==> config.mk <==
export PLATFORM = ihp-sg13g2
export DESIGN_NAME = i2s_dac_tx_flat
export DESIGN_NICKNAME = d
export VERILOG_FILES = /design/src/rtl/i2s_dac_tx_pkg.sv /design/src/rtl/i2s_dac_tx_if.sv /design/src/rtl/i2s_dac_tx_stereo_fifo2.sv /design/src/rtl/i2s_dac_tx.sv /design/src/flat_wrapper.sv
export SDC_FILE = /design/constraint.sdc
export NUM_CORES = 1
export LEC_CHECK = 0
export ABC_CLOCK_PERIOD_IN_PS = 9180
export BUFFER_PORTS_ARGS = -buffer_cell sg13g2_buf_4
export CAP_MARGIN = 15
export CORE_UTILIZATION = 40
export CTS_CLUSTER_DIAMETER = 50
export CTS_CLUSTER_SIZE = 7
export DETAILED_ROUTE_END_ITERATION = 6
export PLACE_DENSITY = 0.55
export SKIP_CTS_REPAIR_TIMING = 1
export SLEW_MARGIN = 20
export SYNTH_ARGS = -nofsm -noshare
export SYNTH_HDL_FRONTEND = slang
export SYNTH_SLANG_ARGS = --single-unit
==> constraint.sdc <==
create_clock -name slow_clk -period 9.18 [get_ports slow_clk]
set_input_delay 0.459 -clock slow_clk [delete_from_list [all_inputs] [get_ports slow_clk]]
set_output_delay 0.459 -clock slow_clk [all_outputs]
set_load 0.05 [all_outputs]
==> src/rtl/i2s_dac_tx_pkg.sv <==
// i2s_tx_pkg
// Shared widths, timing constants and types for the stereo I2S DAC transmitter.
// Holds the sample/slot geometry, the stereo-pair type carried by the FIFO,
// the transmitter start-up state enum and the frame packing helper.
package i2s_tx_pkg;

  localparam int SAMPLE_W  = 24;
  localparam int SLOT_W    = 32;
  localparam int FRAME_CYC = 4 * SLOT_W;
  localparam int PAD_W     = SLOT_W - SAMPLE_W - 1;
  localparam int PH_W      = $clog2(FRAME_CYC);
  localparam int FRAME_W   = 2 * SLOT_W;

  typedef struct packed {
    logic [SAMPLE_W-1:0] left;
    logic [SAMPLE_W-1:0] right;
  } stereo_pair_t;

  // ST_WARMUP covers the first frame after reset, whose closing boundary
  // emits silence without flagging an underrun.
  typedef enum logic {
    ST_WARMUP = 1'b0,
    ST_RUN    = 1'b1
  } tx_state_e;

  // Standard I2S layout: one idle bit after each word-select edge, then the
  // sample MSB first, then zero padding up to the end of the slot.
  function automatic logic [FRAME_W-1:0] pack_frame(input stereo_pair_t p);
    return {1'b0, p.left, {PAD_W{1'b0}}, 1'b0, p.right, {PAD_W{1'b0}}};
  endfunction

endpackage

==> src/rtl/i2s_dac_tx_if.sv <==
// i2s_dac_tx_if
// Sample write bus between the pitch/sample producer and the I2S transmitter.
//   write            producer -> tx   push strobe
//   writedata_left   producer -> tx   left sample, two's complement
//   writedata_right  producer -> tx   right sample, two's complement
//   write_ready      tx -> producer   FIFO has room for another pair
interface i2s_dac_tx_if;
  import i2s_tx_pkg::*;

  logic                write;
  logic [SAMPLE_W-1:0] writedata_left;
  logic [SAMPLE_W-1:0] writedata_right;
  logic                write_ready;

  modport master (
    output write,
    output writedata_left,
    output writedata_right,
    input  write_ready
  );

  modport slave (
    input  write,
    input  writedata_left,
    input  writedata_right,
    output write_ready
  );

endinterface

==> src/rtl/i2s_dac_tx_stereo_fifo2.sv <==
// stereo_fifo2
// Two-entry FIFO of stereo pairs that decouples the producer strobe from the
// fixed frame rate.
//   clk, reset  clock and asynchronous active-high reset
//   push        store push_data (caller guarantees count < 2)
//   push_data   pair to store
//   pop         retire the head pair (caller guarantees count > 0 or push)
//   head        oldest pair; when empty it forwards push_data so a pair
//               written on the very cycle of a pop can be consumed at once
//   count       number of stored pairs, 0..2
module stereo_fifo2
  import i2s_tx_pkg::*;
(
  input  logic         clk,
  input  logic         reset,
  input  logic         push,
  input  stereo_pair_t push_data,
  input  logic         pop,
  output stereo_pair_t head,
  output logic [1:0]   count
);

  stereo_pair_t mem_q [2];
  stereo_pair_t mem_d [2];
  logic         wr_ptr_q, wr_ptr_d;
  logic         rd_ptr_q, rd_ptr_d;
  logic [1:0]   count_q, count_d;

  // Pointer and occupancy update. A push and pop on an empty FIFO advance
  // both pointers together, so the pair passes straight through and the
  // occupancy stays zero.
  always_comb begin
    mem_d    = mem_q;
    wr_ptr_d = wr_ptr_q;
    rd_ptr_d = rd_ptr_q;
    count_d  = count_q;
    if (push) begin
      mem_d[wr_ptr_q] = push_data;
      wr_ptr_d        = ~wr_ptr_q;
    end
    if (pop) begin
      rd_ptr_d = ~rd_ptr_q;
    end
    case ({push, pop})
      2'b10:   count_d = count_q + 2'd1;
      2'b01:   count_d = count_q - 2'd1;
      default: count_d = count_q;
    endcase
  end

  // Storage and pointer registers.
  always_ff @(posedge clk or posedge reset) begin
    if (reset) begin
      for (int i = 0; i < 2; i++) begin
        mem_q[i] <= '0;
      end
      wr_ptr_q <= 1'b0;
      rd_ptr_q <= 1'b0;
      count_q  <= 2'd0;
    end else begin
      mem_q    <= mem_d;
      wr_ptr_q <= wr_ptr_d;
      rd_ptr_q <= rd_ptr_d;
      count_q  <= count_d;
    end
  end

  assign head  = (count_q == 2'd0) ? push_data : mem_q[rd_ptr_q];
  assign count = count_q;

endmodule

==> src/rtl/i2s_dac_tx.sv <==
// i2s_dac_tx
// Stereo I2S transmitter. Generates bit clock and word select from slow_clk,
// buffers up to two stereo pairs and serialises one pair per 128-cycle frame.
//   slow_clk     block clock
//   reset        asynchronous, active-high
//   bus          sample write bus (slave side)
//   dac_bclk     bit clock, slow_clk / 2
//   dac_lrck     word select, 0 = left slot, 1 = right slot
//   dac_data     serial data, MSB first
//   frame_start  one-cycle pulse while the phase counter is 0
//   underrun     sticky: a frame boundary found no pair to send
//   overflow     sticky: a write arrived while the FIFO was full
module i2s_dac_tx
  import i2s_tx_pkg::*;
(
  input  logic        slow_clk,
  input  logic        reset,
  i2s_dac_tx_if.slave bus,
  output logic        dac_bclk,
  output logic        dac_lrck,
  output logic        dac_data,
  output logic        frame_start,
  output logic        underrun,
  output logic        overflow
);

  logic [PH_W-1:0]    ph_q, ph_d;
  logic [FRAME_W-1:0] shift_q, shift_d;
  tx_state_e          state_q, state_d;
  logic               frame_start_q, frame_start_d;
  logic               underrun_q, underrun_d;
  logic               overflow_q, overflow_d;

  logic               write_ready;
  logic               push;
  logic               pop;
  logic               avail;
  logic               boundary;
  logic [1:0]         fifo_count;
  stereo_pair_t       push_pair;
  stereo_pair_t       head_pair;

  assign write_ready     = (fifo_count != 2'd2);
  assign bus.write_ready = write_ready;
  assign push            = bus.write && write_ready;
  assign push_pair       = {bus.writedata_left, bus.writedata_right};
  assign boundary        = (ph_q == PH_W'(FRAME_CYC - 1));
  // A pair written on the boundary cycle itself counts as available.
  assign avail           = (fifo_count != 2'd0) || push;
  assign pop             = boundary && (state_q == ST_RUN) && avail;

  stereo_fifo2 u_fifo (
    .clk       (slow_clk),
    .reset     (reset),
    .push      (push),
    .push_data (push_pair),
    .pop       (pop),
    .head      (head_pair),
    .count     (fifo_count)
  );

  // Start-up tracking: leave warm-up at the first frame boundary.
  always_comb begin
    state_d = state_q;
    if (boundary) begin
      state_d = ST_RUN;
    end
  end

  // Phase, shift register and flag next-state. The frame load at the
  // 127 -> 0 wrap takes priority over the shift that would otherwise happen
  // on that odd -> even step.
  always_comb begin
    ph_d          = ph_q + PH_W'(1);
    shift_d       = shift_q;
    frame_start_d = boundary;
    underrun_d    = underrun_q;
    overflow_d    = overflow_q | (bus.write && !write_ready);
    if (boundary) begin
      if (pop) begin
        shift_d = pack_frame(head_pair);
      end else begin
        shift_d = '0;
        if (state_q == ST_RUN) begin
          underrun_d = 1'b1;
        end
      end
    end else if (ph_q[0]) begin
      shift_d = shift_q << 1;
    end
  end

  // State registers, all cleared asynchronously so a mid-frame reset
  // silences the outputs at once.
  always_ff @(posedge slow_clk or posedge reset) begin
    if (reset) begin
      ph_q          <= '0;
      shift_q       <= '0;
      state_q       <= ST_WARMUP;
      frame_start_q <= 1'b0;
      underrun_q    <= 1'b0;
      overflow_q    <= 1'b0;
    end else begin
      ph_q          <= ph_d;
      shift_q       <= shift_d;
      state_q       <= state_d;
      frame_start_q <= frame_start_d;
      underrun_q    <= underrun_d;
      overflow_q    <= overflow_d;
    end
  end

  assign dac_bclk    = ph_q[0];
  assign dac_lrck    = ph_q[PH_W-1];
  assign dac_data    = shift_q[FRAME_W-1];
  assign frame_start = frame_start_q;
  assign underrun    = underrun_q;
  assign overflow    = overflow_q;

endmodule
==> src/flat_wrapper.sv <==
// flat-port wrapper written by rule: the top's interface ports become plain ports
module i2s_dac_tx_flat import i2s_tx_pkg::*;
  (slow_clk, reset, dac_bclk, dac_lrck, dac_data, frame_start, underrun, overflow, bus_write, bus_writedata_left, bus_writedata_right, bus_write_ready);
  i2s_dac_tx_if bus_i ();
  input  logic slow_clk;
  input  logic reset;
  output logic dac_bclk;
  output logic dac_lrck;
  output logic dac_data;
  output logic frame_start;
  output logic underrun;
  output logic overflow;
  input wire logic [$bits(bus_i.write)-1:0] bus_write;
  input wire logic [$bits(bus_i.writedata_left)-1:0] bus_writedata_left;
  input wire logic [$bits(bus_i.writedata_right)-1:0] bus_writedata_right;
  output wire logic [$bits(bus_i.write_ready)-1:0] bus_write_ready;
  assign bus_i.write = bus_write;
  assign bus_i.writedata_left = bus_writedata_left;
  assign bus_i.writedata_right = bus_writedata_right;
  assign bus_write_ready = bus_i.write_ready;
  i2s_dac_tx u_core (.slow_clk(slow_clk), .reset(reset), .bus(bus_i), .dac_bclk(dac_bclk), .dac_lrck(dac_lrck), .dac_data(dac_data), .frame_start(frame_start), .underrun(underrun), .overflow(overflow));
endmodule
* Word-level counts from Yosys, hierarchy flattened
Cells that the tools add are included.
Widths: inputs -> output; s select.
** Word-level totals
- Memories kept :: 0
- Memory bits (read-only) :: 0
- Output and inout port bits :: 7
- Register bits :: 175
- Logic and storage cells :: 52
- Input port bits :: 51
- Memory bits (writable) :: 0
- Latch bits :: 0
** Operators by class
- $lt $le $gt $ge :: 3
- Multiply operators :: 0
- Reductions and logical operators :: 12
- $add $sub $neg :: 3
- Muxes and demuxes :: 11
- Shift operators :: 0
- Bitwise logic cells :: 6
- Divide/modulo/power cells :: 0
- Equality and inequality tests :: 4
** Operators with widths (number)
- $mux 48 :: 5
- $mux 64 :: 2
- $bwmux 96 :: 1
- $mux 63 :: 1
- $demux 48 s1 :: 1
- $add 7x1->7 const B :: 1
- $eq 7x7->1 const B :: 1
- $reduce_bool 2->1 :: 3
- $logic_and 1x1->1 :: 5
- $ge 2x2->1 const B :: 2
- $not 1->2 :: 2
- $pmux 2 s2 :: 1
- $not 1->1 :: 3
- $reduce_and 3->1 :: 1
- $add 2x1->2 const B :: 1
- $eq 2x1->1 const B :: 1
- $eq 2x2->1 const B :: 1
- $logic_not 2->1 :: 1
- $lt 2x1->1 const B :: 1
- $ne 2x2->1 const B :: 1
- $sub 2x1->2 const B :: 1
- $logic_not 1->1 :: 1
- $logic_or 1x1->1 :: 1
- $or 1x1->1 :: 1

* Depth between registers and ports, before layout
Gate-level depths: netlist of the first run.
- Word-level depth :: 7
- Mapped depth :: 8
- Gate-level depth less buffers :: 5

* Cells and area by module
From an unflattened synthesis of the first run, not the netlist that was laid out.
** Second synthesis, totals
- Cells, all modules :: 720
- Area, all modules :: 14263.0 um2
** Modules (own cells, without submodules)
- stereo_fifo2 :: cells each 434, instances 1, seq. area each 4898.9 um2, area each 9068.4 um2
- i2s_dac_tx :: cells each 286, instances 1, seq. area each 3331.2 um2, area each 5194.7 um2

* Worst setup path before layout of the first run
Ideal clock, no wire load.
- Path kind :: register -> register
- From :: register u_core.u_fifo.count_q[0], in the netlist u_core.u_fifo.count[0]
- To :: register u_core.u_fifo.mem_q[49] (netlist bit)
- Clock period less this slack :: 1.374 ns
- Setup time :: 0.122 ns
- Buffers on the path :: 4
- Arrival time :: 1.252 ns
- Path slack :: 7.806 ns
- Cell stages (with the launch flop) :: 9
- Data required time :: 9.058 ns
- Path through :: dfrbpq_1 > buf_2 > nand2b_1 > nand2_1 > or2_1 > buf_1 > buf_4 > buf_8 > mux2_1
** On the way
- Longest elaborated chain between the ends :: 2
** Ends and longest elaborated chain
- from (decl) :: line i2s_dac_tx_stereo_fifo2.sv:27 : logic [1:0] count_q, count_d;
- from (signal assigned) :: line i2s_dac_tx_stereo_fifo2.sv:64 : count_q <= count_d;
- $ne 2x2->1 :: line i2s_dac_tx.sv:43 : assign write_ready = (fifo_count != 2'd2);
- via bus_write_ready :: line flat_wrapper.sv:16 : output wire logic [$bits(bus_i.write_ready)-1:0] bus_write_ready;
- $logic_and 1x1->1 :: line i2s_dac_tx.sv:45 : assign push = bus.write && write_ready;
- to (signal assigned) :: line i2s_dac_tx_stereo_fifo2.sv:61 : mem_q <= mem_d;
- to (decl) :: line i2s_dac_tx_stereo_fifo2.sv:23 : stereo_pair_t mem_q [2];
The timed path passes the listed nets, and every way through them passes these cells.
A chain may end at the register's enable or synchronous reset.

* Final worst setup path of the first run
- From :: register u_core.ph_q[1]
- To :: register u_core.shift_q[12]
** On the way
- Longest elaborated chain between the ends :: 5
- Elaborated cells between the ends (all ways) :: 6
- Classes of those cells :: eq/ne (1); mux (2); reduce/logical (3)
** Ends and longest elaborated chain
- from (decl) :: line i2s_dac_tx.sv:27 : logic [PH_W-1:0] ph_q, ph_d;
- from (signal assigned) :: line i2s_dac_tx.sv:104 : ph_q <= ph_d;
- $eq 7x7->1 (*) :: line i2s_dac_tx.sv:47 : assign boundary = (ph_q == PH_W'(FRAME_CYC - 1));
- $logic_and 1x1->1 (2 in series) :: line i2s_dac_tx.sv:50 : assign pop = boundary && (state_q == ST_RUN) && avail;
- $mux 63 :: line i2s_dac_tx.sv:80 : if (pop) begin
- $mux 64 :: line i2s_dac_tx.sv:79 : if (boundary) begin
- to (signal assigned) :: line i2s_dac_tx.sv:105 : shift_q <= shift_d;
- to (decl) :: line i2s_dac_tx.sv:28 : logic [FRAME_W-1:0] shift_q, shift_d;
Mark *: on every way between the ends. The rest lies on a longest branch, timed or not.

==> flow_summary.ini, run 1 <==
[die]
nWellTaps = 0
design.die.area_sq_mm = 0.04968
ios = 58
start_util_pct = 40.73
row_count = 49
die_w_microns = 222.9
core_area_sq_mm = 0.03467
die_y_microns = 222.9

[critical_path]
crit_arrival_ns = 2.07
r2r-start = u_core.ph_q[1]$_DFF_PP0_
cp_max_fo = 8
cp-endpoint = u_core.shift_q[12]$_DFFE_PP0P_
end_kind = flip-flop
crit_required_ns = 9.43
cp-startpoint = u_core.ph_q[1]$_DFF_PP0_
r2r_cells = 8
reg2reg_slack_ns = 7.36
timing_worst_setup_path_type = reg2reg
worstSetupStartpointType = flip-flop
r2r_end = u_core.shift_q[12]$_DFFE_PP0P_

[finish]
multi_input_area_sq_mm = 0.005367
nets = 824
syn_to_final_growth_pct = 18.27
final_area_sq_mm = 0.01670
register_area_sq_mm = 0.008230
num_antenna_cells = 0
fillers = 1916
layout-drive-gt1-share_pct = 13.74

[detailed_routing]
wl_metal4_microns = 132
drc = 0
drtAntennaViolNets = 0
num_vias = 5196
wl_per_cell_microns = 30.72
drt-total-wl_microns = 23930
via_per_inst = 6.670
wl_metal3_microns = 11260
wl_metal2_microns = 12540
drtIter0Drc = 148
dr.pass1.iters = 4

[timing]
setup_tns_ns = 0
rsz0062_at_grt = no
fmax_mhz = 548.1
worst_slew_pin_slew_ns = 0.2975
drv_fanout = 1
maxSlewViolCount = 0
hold_viol_final = 0
min_period_over_period_pct = 19.88
setup_viol = 0
period_minus_slack_ns = 1.825
fin_skew_ns = 0.007375
slew_headroom_pct = 88.13

[worst_hold_path]
hold_path_class = reg2reg
hp-start = u_core.underrun$_DFFE_PP0P_

[clock_network]
cts_tree = built
clock_latency_ns = 0.37
cts_sinks = 168
clkTransAtPathRegs_ns = 0.03
htree_levels = 5
clockBufferDepth = 3
cts_buffers = 49
cts-root-buf = buf_8

[yosys]
synth_cell_types = 26
syn_nets = 677
syn_inst = 626
yosys_register_bits = 168
synthTopCellsByArea = dfrbpq_1, mux2_1, a22oi_1, a21oi_1, nor2_1
synth_area_leader_cell = dfrbpq_1
yosysSeqAreaShare_pct = 58.29
avgSynthCellArea_sq_um = 22.56
synth_top_area_share_pct = 58.29
syn_area_sq_mm = 0.01412
ys_warn_count = 1

[grt]
overflow = 0
antenna_found_initial = 0
grt_max_degree = 17
grt_first_pass_wirelength_microns = 38810
grt_pass1_vias = 5787
grtUsageTotal_pct = 6.684

[placement]
gp_congestion = 0.4752
dpl.hpwl_microns = 17300
port_buffers = 57
post_dp_cell_area_sq_mm = 0.01515

[outcome]
violations = max-fanout violations
outcome = finished with violations

[flow_run]
cap_violations = 0

[power_and_ir_drop]
total_leakage_power_nw = 1243
p_per_area_mw_per_mm2 = 105.9
peakVddDrop_mv = 2.001
==> logic make-up (layout without fill, tap and decap cells) <==
kind of cell | after synthesis | count (layout) | synth area share (%)
AOI/OAI and AO/OA | 111 | 111 | 7.826
xor gates and xnor gates | 8 | 8 | 0.8224
buffers and inverters | 65 | 218 | 3.714
DFF | 168 | 168 | 58.29
muxes | 190 | 190 | 24.42
and+or+nand+nor | 84 | 84 | 4.934
==> layer usage <==
layer,share of wire [%],up-vias,track usage (%)
Metal2,52,2475,15.88
Metal1,-,2688,-
Metal4,0.55,0,0
Metal3,47,33,11.28
Metal5,0,-,0
==> Yosys cell counts <==
cell type / count
nor4_2: 1
nand2b_1: 3
a21oi_1: 48
nand3b_1: 1
a22oi_1: 49
and2_1: 1
buf_4: 4
and4_1: 2
inv_1: 14
buf_1: 36
nor3_1: 2
a21o_1: 3
or2_1: 2
nand4_1: 1
nor2_1: 48
nand2_1: 6
nor2b_1: 2
nand3_1: 14
xnor2_1: 6
buf_8: 2
xor2_1: 2
or3_1: 1
o21ai_1: 11
mux2_1: 190
dfrbpq_1: 168
buf_2: 9
==> power by group <==
part / internal, mW / switching [mW] / total [mW]
sequential: 0.973 / 0.000286 / 0.973
combinational: 0.0165 / 0.0191 / 0.0356
clock: 0.519 / 0.240 / 0.760
==> registers in the layout, indices dropped and copies added (netlist names) <==
register / cells
u_core.u_fifo.wr_ptr_q: 1
u_core.u_fifo.mem_q: 96
u_core.underrun: 1
u_core.u_fifo.count: 2
u_core.state_q: 1
u_core.u_fifo.rd_ptr_q: 1
u_core.overflow: 1
u_core.ph_q: 7
u_core.frame_start: 1
u_core.shift_q: 57
==> critical path, stage by stage (launching register included) <==
cell and delay (ns):
dfrbpq_1 0.23, nand4_1 0.25, nor4_2 0.31, buf_1 0.22, buf_1 0.18, buf_1 0.15
buf_1 0.18, a22oi_1 0.11, a21oi_1 0.09
==> worst min path at each step <==
stage	cells after the start	slack, ns	to
3_5_place_dp	1	0.28	u_core.underrun$_DFFE_PP0P_
3_3_place_gp	1	0.28	u_core.underrun$_DFFE_PP0P_
6_report	1	0.29	u_core.underrun$_DFFE_PP0P_
4_1_cts	2	0.25	u_core.u_fifo.mem_q[58]$_DFFE_PP0P_
2_1_floorplan	1	0.27	u_core.ph_q[3]$_DFF_PP0_
5_1_grt	2	0.25	u_core.u_fifo.mem_q[53]$_DFFE_PP0P_
==> cell type report <==
class / instances / share of cell area, %
multi-input cells: 393 / 32.13
flip-flops and latches: 168 / 49.28
clock inverters: 8 / 0.2607
repair buffers: 147 / 8.865
clock buffers: 49 / 9.006
inverters: 14 / 0.4563
==> per-stage QoR <==
stage          std cells  total power [mW]  hold WS [ns]  util, %  setup WS, ns
2_1_floorplan        626             1.002        0.2692        -         5.657
3_3_place_gp         722             1.017        0.2778    43.70         7.336
3_5_place_dp         722             1.018        0.2811    43.70         7.285
4_1_cts              779             1.778        0.2502    48.17         7.364
5_1_grt              779             1.814        0.2515    48.17         7.154
6_report             779             1.769        0.2870    48.17         7.355
==> layout by cell type (no fill, tap or decap), drive strengths merged <==
master	n
nand4	1
or3	1
a21oi	48
nor2b	2
nand2b	3
buf	196
and4	2
a22oi	49
nand3b	1
mux2	190
nor2	48
xor2	2
nor3	2
xnor2	6
dfrbpq	168
inv	22
o21ai	11
a21o	3
or2	2
nor4	1
nand2	6
and2	1
nand3	14
Power figures use the tool's default switching activity.
==> run 2, diff against run 1 <==
--- a/config.mk
+++ b/config.mk
@@ -5,14 +5,14 @@
 export SDC_FILE = /design/constraint.sdc
 export NUM_CORES = 1
 export LEC_CHECK = 0
-export ABC_CLOCK_PERIOD_IN_PS = 9180
+export ABC_CLOCK_PERIOD_IN_PS = 1600
 export BUFFER_PORTS_ARGS = -buffer_cell sg13g2_buf_4
 export CAP_MARGIN = 15
 export CORE_UTILIZATION = 40
 export CTS_CLUSTER_DIAMETER = 50
 export CTS_CLUSTER_SIZE = 7
 export DETAILED_ROUTE_END_ITERATION = 6
-export PLACE_DENSITY = 0.55
+export PLACE_DENSITY = 0.58
 export SKIP_CTS_REPAIR_TIMING = 1
 export SLEW_MARGIN = 20
 export SYNTH_ARGS = -nofsm -noshare
==> constraint.sdc (replaced) <==
create_clock -name slow_clk -period 1.6 [get_ports slow_clk]
set_input_delay 0.08 -clock slow_clk [delete_from_list [all_inputs] [get_ports slow_clk]]
set_output_delay 0.08 -clock slow_clk [all_outputs]
set_load 0.05 [all_outputs]
==> run 2 against run 1 <==
  * The flow still finishes with violations (max-fanout violations)
  * Count of clock-buffer cells in the layout unchanged
  * Worst hold slack worse by 0.19 ns
  * First-iteration DRC count up 55%
  * Via count increased by 3.0%
  * Non-clock buffer count grew 61
  * Clock skew rose by 0.0062 ns
  * Critical path depth decreased by 2
  * Routed wire length up 1.4%
  * Die area unchanged
  * Cell count increased by 7.8%
  * Highest routed layer unchanged
==> flow_summary.ini, run 2 (same netlist as run 1, synthesis figures left out) <==
[finish]
largest_reg_flops = 96
reg.largest.list = u_core.u_fifo.mem_q: 96 flops, u_core.shift_q: 57 flops, u_core.ph_q: 7 flops
mostFrequentLayoutCells = mux2_1, dfrbpq_1, buf_1, buf_4
num_antenna_cells = 0
top_register = u_core.u_fifo.mem_q
utilization_pct = 51.00
fillers = 1850
final_common_cell = mux2_1
syn_to_final_growth_pct = 25.22
layout-drive-gt1-share_pct = 15.12
nets = 885

[timing]
worst_slew_pin_slew_ns = 0.2946
period_minus_slack_ns = 1.422
slew_headroom_pct = 88.25
rsz0062_at_grt = no
setup_viol = 0
fmax_mhz = 703.2
hold_viol_final = 0
maxSlewViolCount = 0
setup_tns_ns = 0
setup_ws_ns = 0.1779
fin_skew_ns = 0.01354
min_period_over_period_pct = 88.88
drv_fanout = 1

[placement]
pre_cts_slack_ns = 0.1958
dpl.hpwl_microns = 17400
port_buffers = 57
gp_congestion = 0.4792

[clock_network]
cts_buffers = 49
cts-root-buf = buf_8
htree_levels = 5
clkTransAtPathRegs_ns = 0.03
cts_tree = built
cts_sinks = 168
clock_latency_ns = 0.38
clockBufferDepth = 3

[flow_run]
cap_violations = 0

[critical_path]
cp_max_fo = 8
r2r-start = u_core.ph_q[1]$_DFF_PP0_
crit_arrival_ns = 1.67
cp-startpoint = u_core.ph_q[1]$_DFF_PP0_
crit_required_ns = 1.85
crit_chain = nand4_1, nor4_2, buf_1, buf_1, a22oi_1, a21oi_1
worstSetupStartpointType = flip-flop
timing_worst_setup_path_type = reg2reg
slowest_delay_ns = 0.23
crit_path_frequent_cell = buf_1
end_kind = flip-flop
crit_slowest_cell = nand4_1

[grt]
grtUsageTotal_pct = 6.739
grt_pass1_vias = 5796
overflow = 0
antenna_found_initial = 0
grt_max_degree = 17
grt_first_pass_wirelength_microns = 38920

[die]
die_y_microns = 222.9
start_util_pct = 40.73
row_count = 49
ios = 58
core_area_sq_mm = 0.03467
design.die.area_sq_mm = 0.04968
die_w_microns = 222.9
nWellTaps = 0

[detailed_routing]
dr.pass1.iters = 4
drt-total-wl_microns = 24270
drtIter0Drc = 230
via_per_inst = 6.371
drc = 0
wl_per_cell_microns = 28.89
drtAntennaViolNets = 0
num_vias = 5352

[worst_hold_path]
hold_path_class = in2async

[power_and_ir_drop]
p_total_mw = 10.23
p_per_area_mw_per_mm2 = 578.7
peakVddDrop_mv = 7.351
total_leakage_power_nw = 1207

[outcome]
outcome = finished with violations
violations = max-fanout violations
==> run 2: layer usage <==
metal   share of wire [%]  routed length, microns  vias to the layer above  global-route usage, %
Metal1                  -                       -                     2812                      -
Metal5                  0                       0                        -                      0
Metal3                 45                   10980                       48                  11.11
Metal4               0.77                     188                        0                0.05306
Metal2                 54                   13100                     2492                  16.28
==> run 2: report_power, final <==
part           internal, mW  total (mW)  switching (mW)
Combinational         0.163       0.288           0.125
Sequential             5.58        5.58         0.00157
Clock                  2.98        4.36            1.38
==> run 2: final cells by class <==
| cell class | instances | area, sq um | share of cell area (%) |
|---|---|---|---|
| Sequential cell | 168 | 8230 | 46.54 |
| Multi-Input combinational cell | 393 | 5367 | 30.35 |
| Timing Repair Buffer | 208 | 2457 | 13.89 |
| Clock buffer | 49 | 1504 | 8.506 |
| Inverter | 14 | 81.65 | 0.4617 |
| Clock inverter | 8 | 43.55 | 0.2463 |
==> run 2: through the flow <==
| stage | std cells | hold slack, ns | area, sq um |
|---|---|---|---|
| CTS | 791 | -0.1329 | 16880 |
| finish | 840 | 0.09359 | 17680 |
| global placement | 734 | 0.2771 | 15340 |
| detailed placement | 734 | 0.2778 | 15340 |
| floorplan | 626 | 0.2112 | 14130 |
| global route | 840 | 0.07031 | 17680 |
==> run 2: final timing paths <==
check                                                            to  slack [ns]  cells past startpoint
worst max-delay path                  u_core.shift_q[8]$_DFFE_PP0P_        0.18                      6
worst min-delay path            u_core.u_fifo.mem_q[80]$_DFFE_PP0P_        0.09                      3
worst max register to register        u_core.shift_q[8]$_DFFE_PP0P_        0.18                      6
worst min register to register       u_core.shift_q[35]$_DFFE_PP0P_        0.29                      2
max in group asynchronous       u_core.u_fifo.mem_q[72]$_DFFE_PP0P_        1.10                      4
min in group slow_clk           u_core.u_fifo.mem_q[24]$_DFFE_PP0P_        0.28                      3
==> run 2: critical path, delay by kind of cell (launching register included) <==
kind	cells	cell delay, ns
AOI/OAI and AO/OA	2	0.20
and+or+nand+nor	2	0.45
DFF	1	0.22
buffers and inverters	2	0.42
==> run 3, diff against run 2 <==
--- a/config.mk
+++ b/config.mk
@@ -5,6 +5,7 @@
 export SDC_FILE = /design/constraint.sdc
 export NUM_CORES = 1
 export LEC_CHECK = 0
+export ABC_AREA = 1
 export ABC_CLOCK_PERIOD_IN_PS = 1600
 export BUFFER_PORTS_ARGS = -buffer_cell sg13g2_buf_4
 export CAP_MARGIN = 15
@@ -12,9 +13,10 @@
 export CTS_CLUSTER_DIAMETER = 50
 export CTS_CLUSTER_SIZE = 7
 export DETAILED_ROUTE_END_ITERATION = 6
-export PLACE_DENSITY = 0.58
+export PLACE_DENSITY = 0.57
 export SKIP_CTS_REPAIR_TIMING = 1
 export SLEW_MARGIN = 20
 export SYNTH_ARGS = -nofsm -noshare
 export SYNTH_HDL_FRONTEND = slang
+export SYNTH_HIERARCHICAL = 1
 export SYNTH_SLANG_ARGS = --single-unit
==> run 3 against run 2 <==
  * The flow still finishes with violations (max-fanout violations)
  * Critical path depth up 2
  * Via count up 29%
  * Power up 44%
  * Utilization about the same
  * Worst hold slack better by 0.19 ns
  * Global-route usage up 0.55 points
  * Final area up 4.8%
  * Non-clock buffer count up 49
  * Largest power group unchanged
  * Highest routed layer unchanged
==> flow_summary.ini, run 3 <==
[outcome]
outcome = finished with violations
violations = max-fanout violations

[timing]
rsz0062_at_grt = no
slew_headroom_pct = 89.27
worst_slew_pin_slew_ns = 0.2691
fmax_mhz = 683.5
fin_skew_ns = 0.005535
maxSlewViolCount = 0
drv_fanout = 1
min_period_over_period_pct = 91.45
setup_viol = 0
period_minus_slack_ns = 1.463
hold_viol_final = 0
setup_tns_ns = 0

[yosys]
synthTopCellsByArea = dfrbpq_1, a21oi_1, o21ai_1, nand2_1, nor2_1
synth_ff_type = dfrbpq_1
synth_common_cells = a21oi_1, dfrbpq_1, nand2_1, o21ai_1, nor2_1
synth_top_area_share_pct = 55.13
yosysSeqAreaShare_pct = 55.13
syn_area_sq_mm = 0.01493
syn_inst = 944
syn_nets = 995
avgSynthCellArea_sq_um = 15.81
synth_cell_types = 20
ys_warn_count = 5
synth_area_leader_cell = dfrbpq_1
yosysMostFrequentCell = a21oi_1
yosys_register_bits = 168

[critical_path]
end_kind = flip-flop
worstSetupStartpointType = flip-flop
reg2reg_slack_ns = 0.14
cp_max_fo = 7
timing_worst_setup_path_type = reg2reg
crit_arrival_ns = 1.71
crit_required_ns = 1.85

[finish]
largest_reg_flops = 96
final_area_sq_mm = 0.01854
top_register = u_core/u_fifo/mem_q
nets = 1229
num_antenna_cells = 0
layout-drive-gt1-share_pct = 13.68
mostFrequentLayoutCells = a21oi_1, dfrbpq_1, buf_1, o21ai_1, nand2_1
syn_to_final_growth_pct = 24.16
final_common_cell = a21oi_1
reg.largest.list = u_core/u_fifo/mem_q: 96 flops, u_core/shift_q: 57 flops, u_core/ph_q: 7 flops

[clock_network]
cts_sinks = 168
clockBufferDepth = 3
htree_levels = 5
clock_latency_ns = 0.37
cts_buffers = 49
clkTransAtPathRegs_ns = 0.03
cts_tree = built
cts-root-buf = buf_8

[die]
design.die.area_sq_mm = 0.05207
nWellTaps = 0
ios = 58
die_y_microns = 228.2
start_util_pct = 41.04
row_count = 50
die_w_microns = 228.2
core_area_sq_mm = 0.03638

[detailed_routing]
drc = 0
drtAntennaViolNets = 0
wl_metal2_microns = 15080
num_vias = 6891
wl_metal3_microns = 12880
wl_per_cell_microns = 23.82
drt-total-wl_microns = 28200
dr.pass1.iters = 4
via_per_inst = 5.820
drtIter0Drc = 310
wl_metal4_microns = 248

[grt]
grt_pass1_vias = 7268
grt_first_pass_wirelength_microns = 45010
grtUsageTotal_pct = 7.288
overflow = 0
antenna_found_initial = 0
grt_max_degree = 17

[placement]
dpl.hpwl_microns = 20880
port_buffers = 57
post_dp_cell_area_sq_mm = 0.01617
gp_congestion = 0.4806

[power_and_ir_drop]
power.switching_mw = 3.463
seqPwrFrac_pct = 51.4
peakVddDrop_mv = 12.29
switching_share_pct = 23.47
total_leakage_power_nw = 1242
p_per_area_mw_per_mm2 = 796.2
power.share.clock_pct = 29.5
intPower_mw = 11.29
pwr-share-comb_pct = 19.1

[worst_hold_path]
hold_path_class = in2reg

[flow_run]
cap_violations = 0
## run 3: cell types whose count changed after synthesis, sizes merged, moves of 4 or more
cell | previous run | this run
mux2 | 190 | 0
a21oi | 48 | 192
nand2 | 6 | 109
o21ai | 11 | 108
inv | 14 | 74
a22oi | 49 | 0
nand2b | 3 | 52
nor2 | 48 | 96
nand3 | 14 | 58
buf | 51 | 74
xnor2 | 6 | 2
## run 3: area by class of cell
type                            count  area [sq um]
Multi-Input combinational cell    628          5463
Sequential cell                   168          8230
Timing Repair Buffer              257          2887
Clock inverter                      8         43.55
Clock buffer                       49          1504
Inverter                           74         408.2
Fill cell                        2084         17840
## run 3: metal layers
| layer | track usage [%] | share of wire (%) | vias up |
|---|---|---|---|
| Metal1 | - | - | 3730 |
| Metal2 | 17.35 | 53 | 3103 |
| Metal3 | 12.27 | 46 | 58 |
| Metal4 | 0 | 0.88 | 0 |
| Metal5 | 0 | 0 | - |
## run 3: metrics by stage
stage / power (mW) / setup WS [ns] / std cells / hold slack, ns / util [%]
2_1_floorplan: 9.566 / 0.02347 / 944 / 0.2040 / -
3_3_place_gp: 10.35 / 0.2283 / 1077 / 0.2705 / 44.45
3_5_place_dp: 10.39 / 0.1243 / 1077 / 0.2735 / 44.45
4_1_cts: 14.77 / 0.1212 / 1134 / -0.1193 / 48.71
5_1_grt: 15.49 / 0.002541 / 1184 / 0.2610 / 50.95
6_report: 14.76 / 0.1369 / 1184 / 0.2787 / 50.95
## run 3: path summary, 6_finish.rpt
kind,from,endpoint,cells after the start
worst max register to register,u_core/ph_q[1]$_DFF_PP0_,u_core/shift_q[52]$_DFFE_PP0P_,8
worst min register to register,u_core/ph_q[2]$_DFF_PP0_,u_core/ph_q[2]$_DFF_PP0_,1
worst max-delay path,u_core/ph_q[1]$_DFF_PP0_,u_core/shift_q[52]$_DFFE_PP0P_,8
max in group asynchronous,reset,u_core/shift_q[20]$_DFFE_PP0P_,5
worst min-delay path,bus_writedata_right[20],u_core/u_fifo/mem_q[20]$_DFFE_PP0P_,4
min in group asynchronous,reset,u_core/u_fifo/mem_q[67]$_DFFE_PP0P_,3
## run 3: power by group through the flow
stage	sequential [mW]	combinational, mW	clock (mW)
after floorplan	7.51	2.05	0
after global placement	7.61	2.73	0
after detailed placement	7.63	2.76	0
after CTS	7.59	2.78	4.41
after global routing	7.66	3.23	4.59
final	7.58	2.83	4.35
## run 3: kinds of logic after synthesis
kind of cell,Yosys count,share of synthesized area (%)
compound gates,300,18.23
xor+xnor,7,0.6806
flops,168,55.13
buf+inv,148,8.325
simple gates,321,17.63
## run 3: worst max-delay path: stages (launching register included)
cell	delay, ns
dfrbpq_1	0.19
nand2_2	0.08
nor3_2	0.11
nand3_1	0.18
nor3_2	0.26
buf_2	0.19
buf_1	0.14
nand3_1	0.10
a21oi_1	0.08
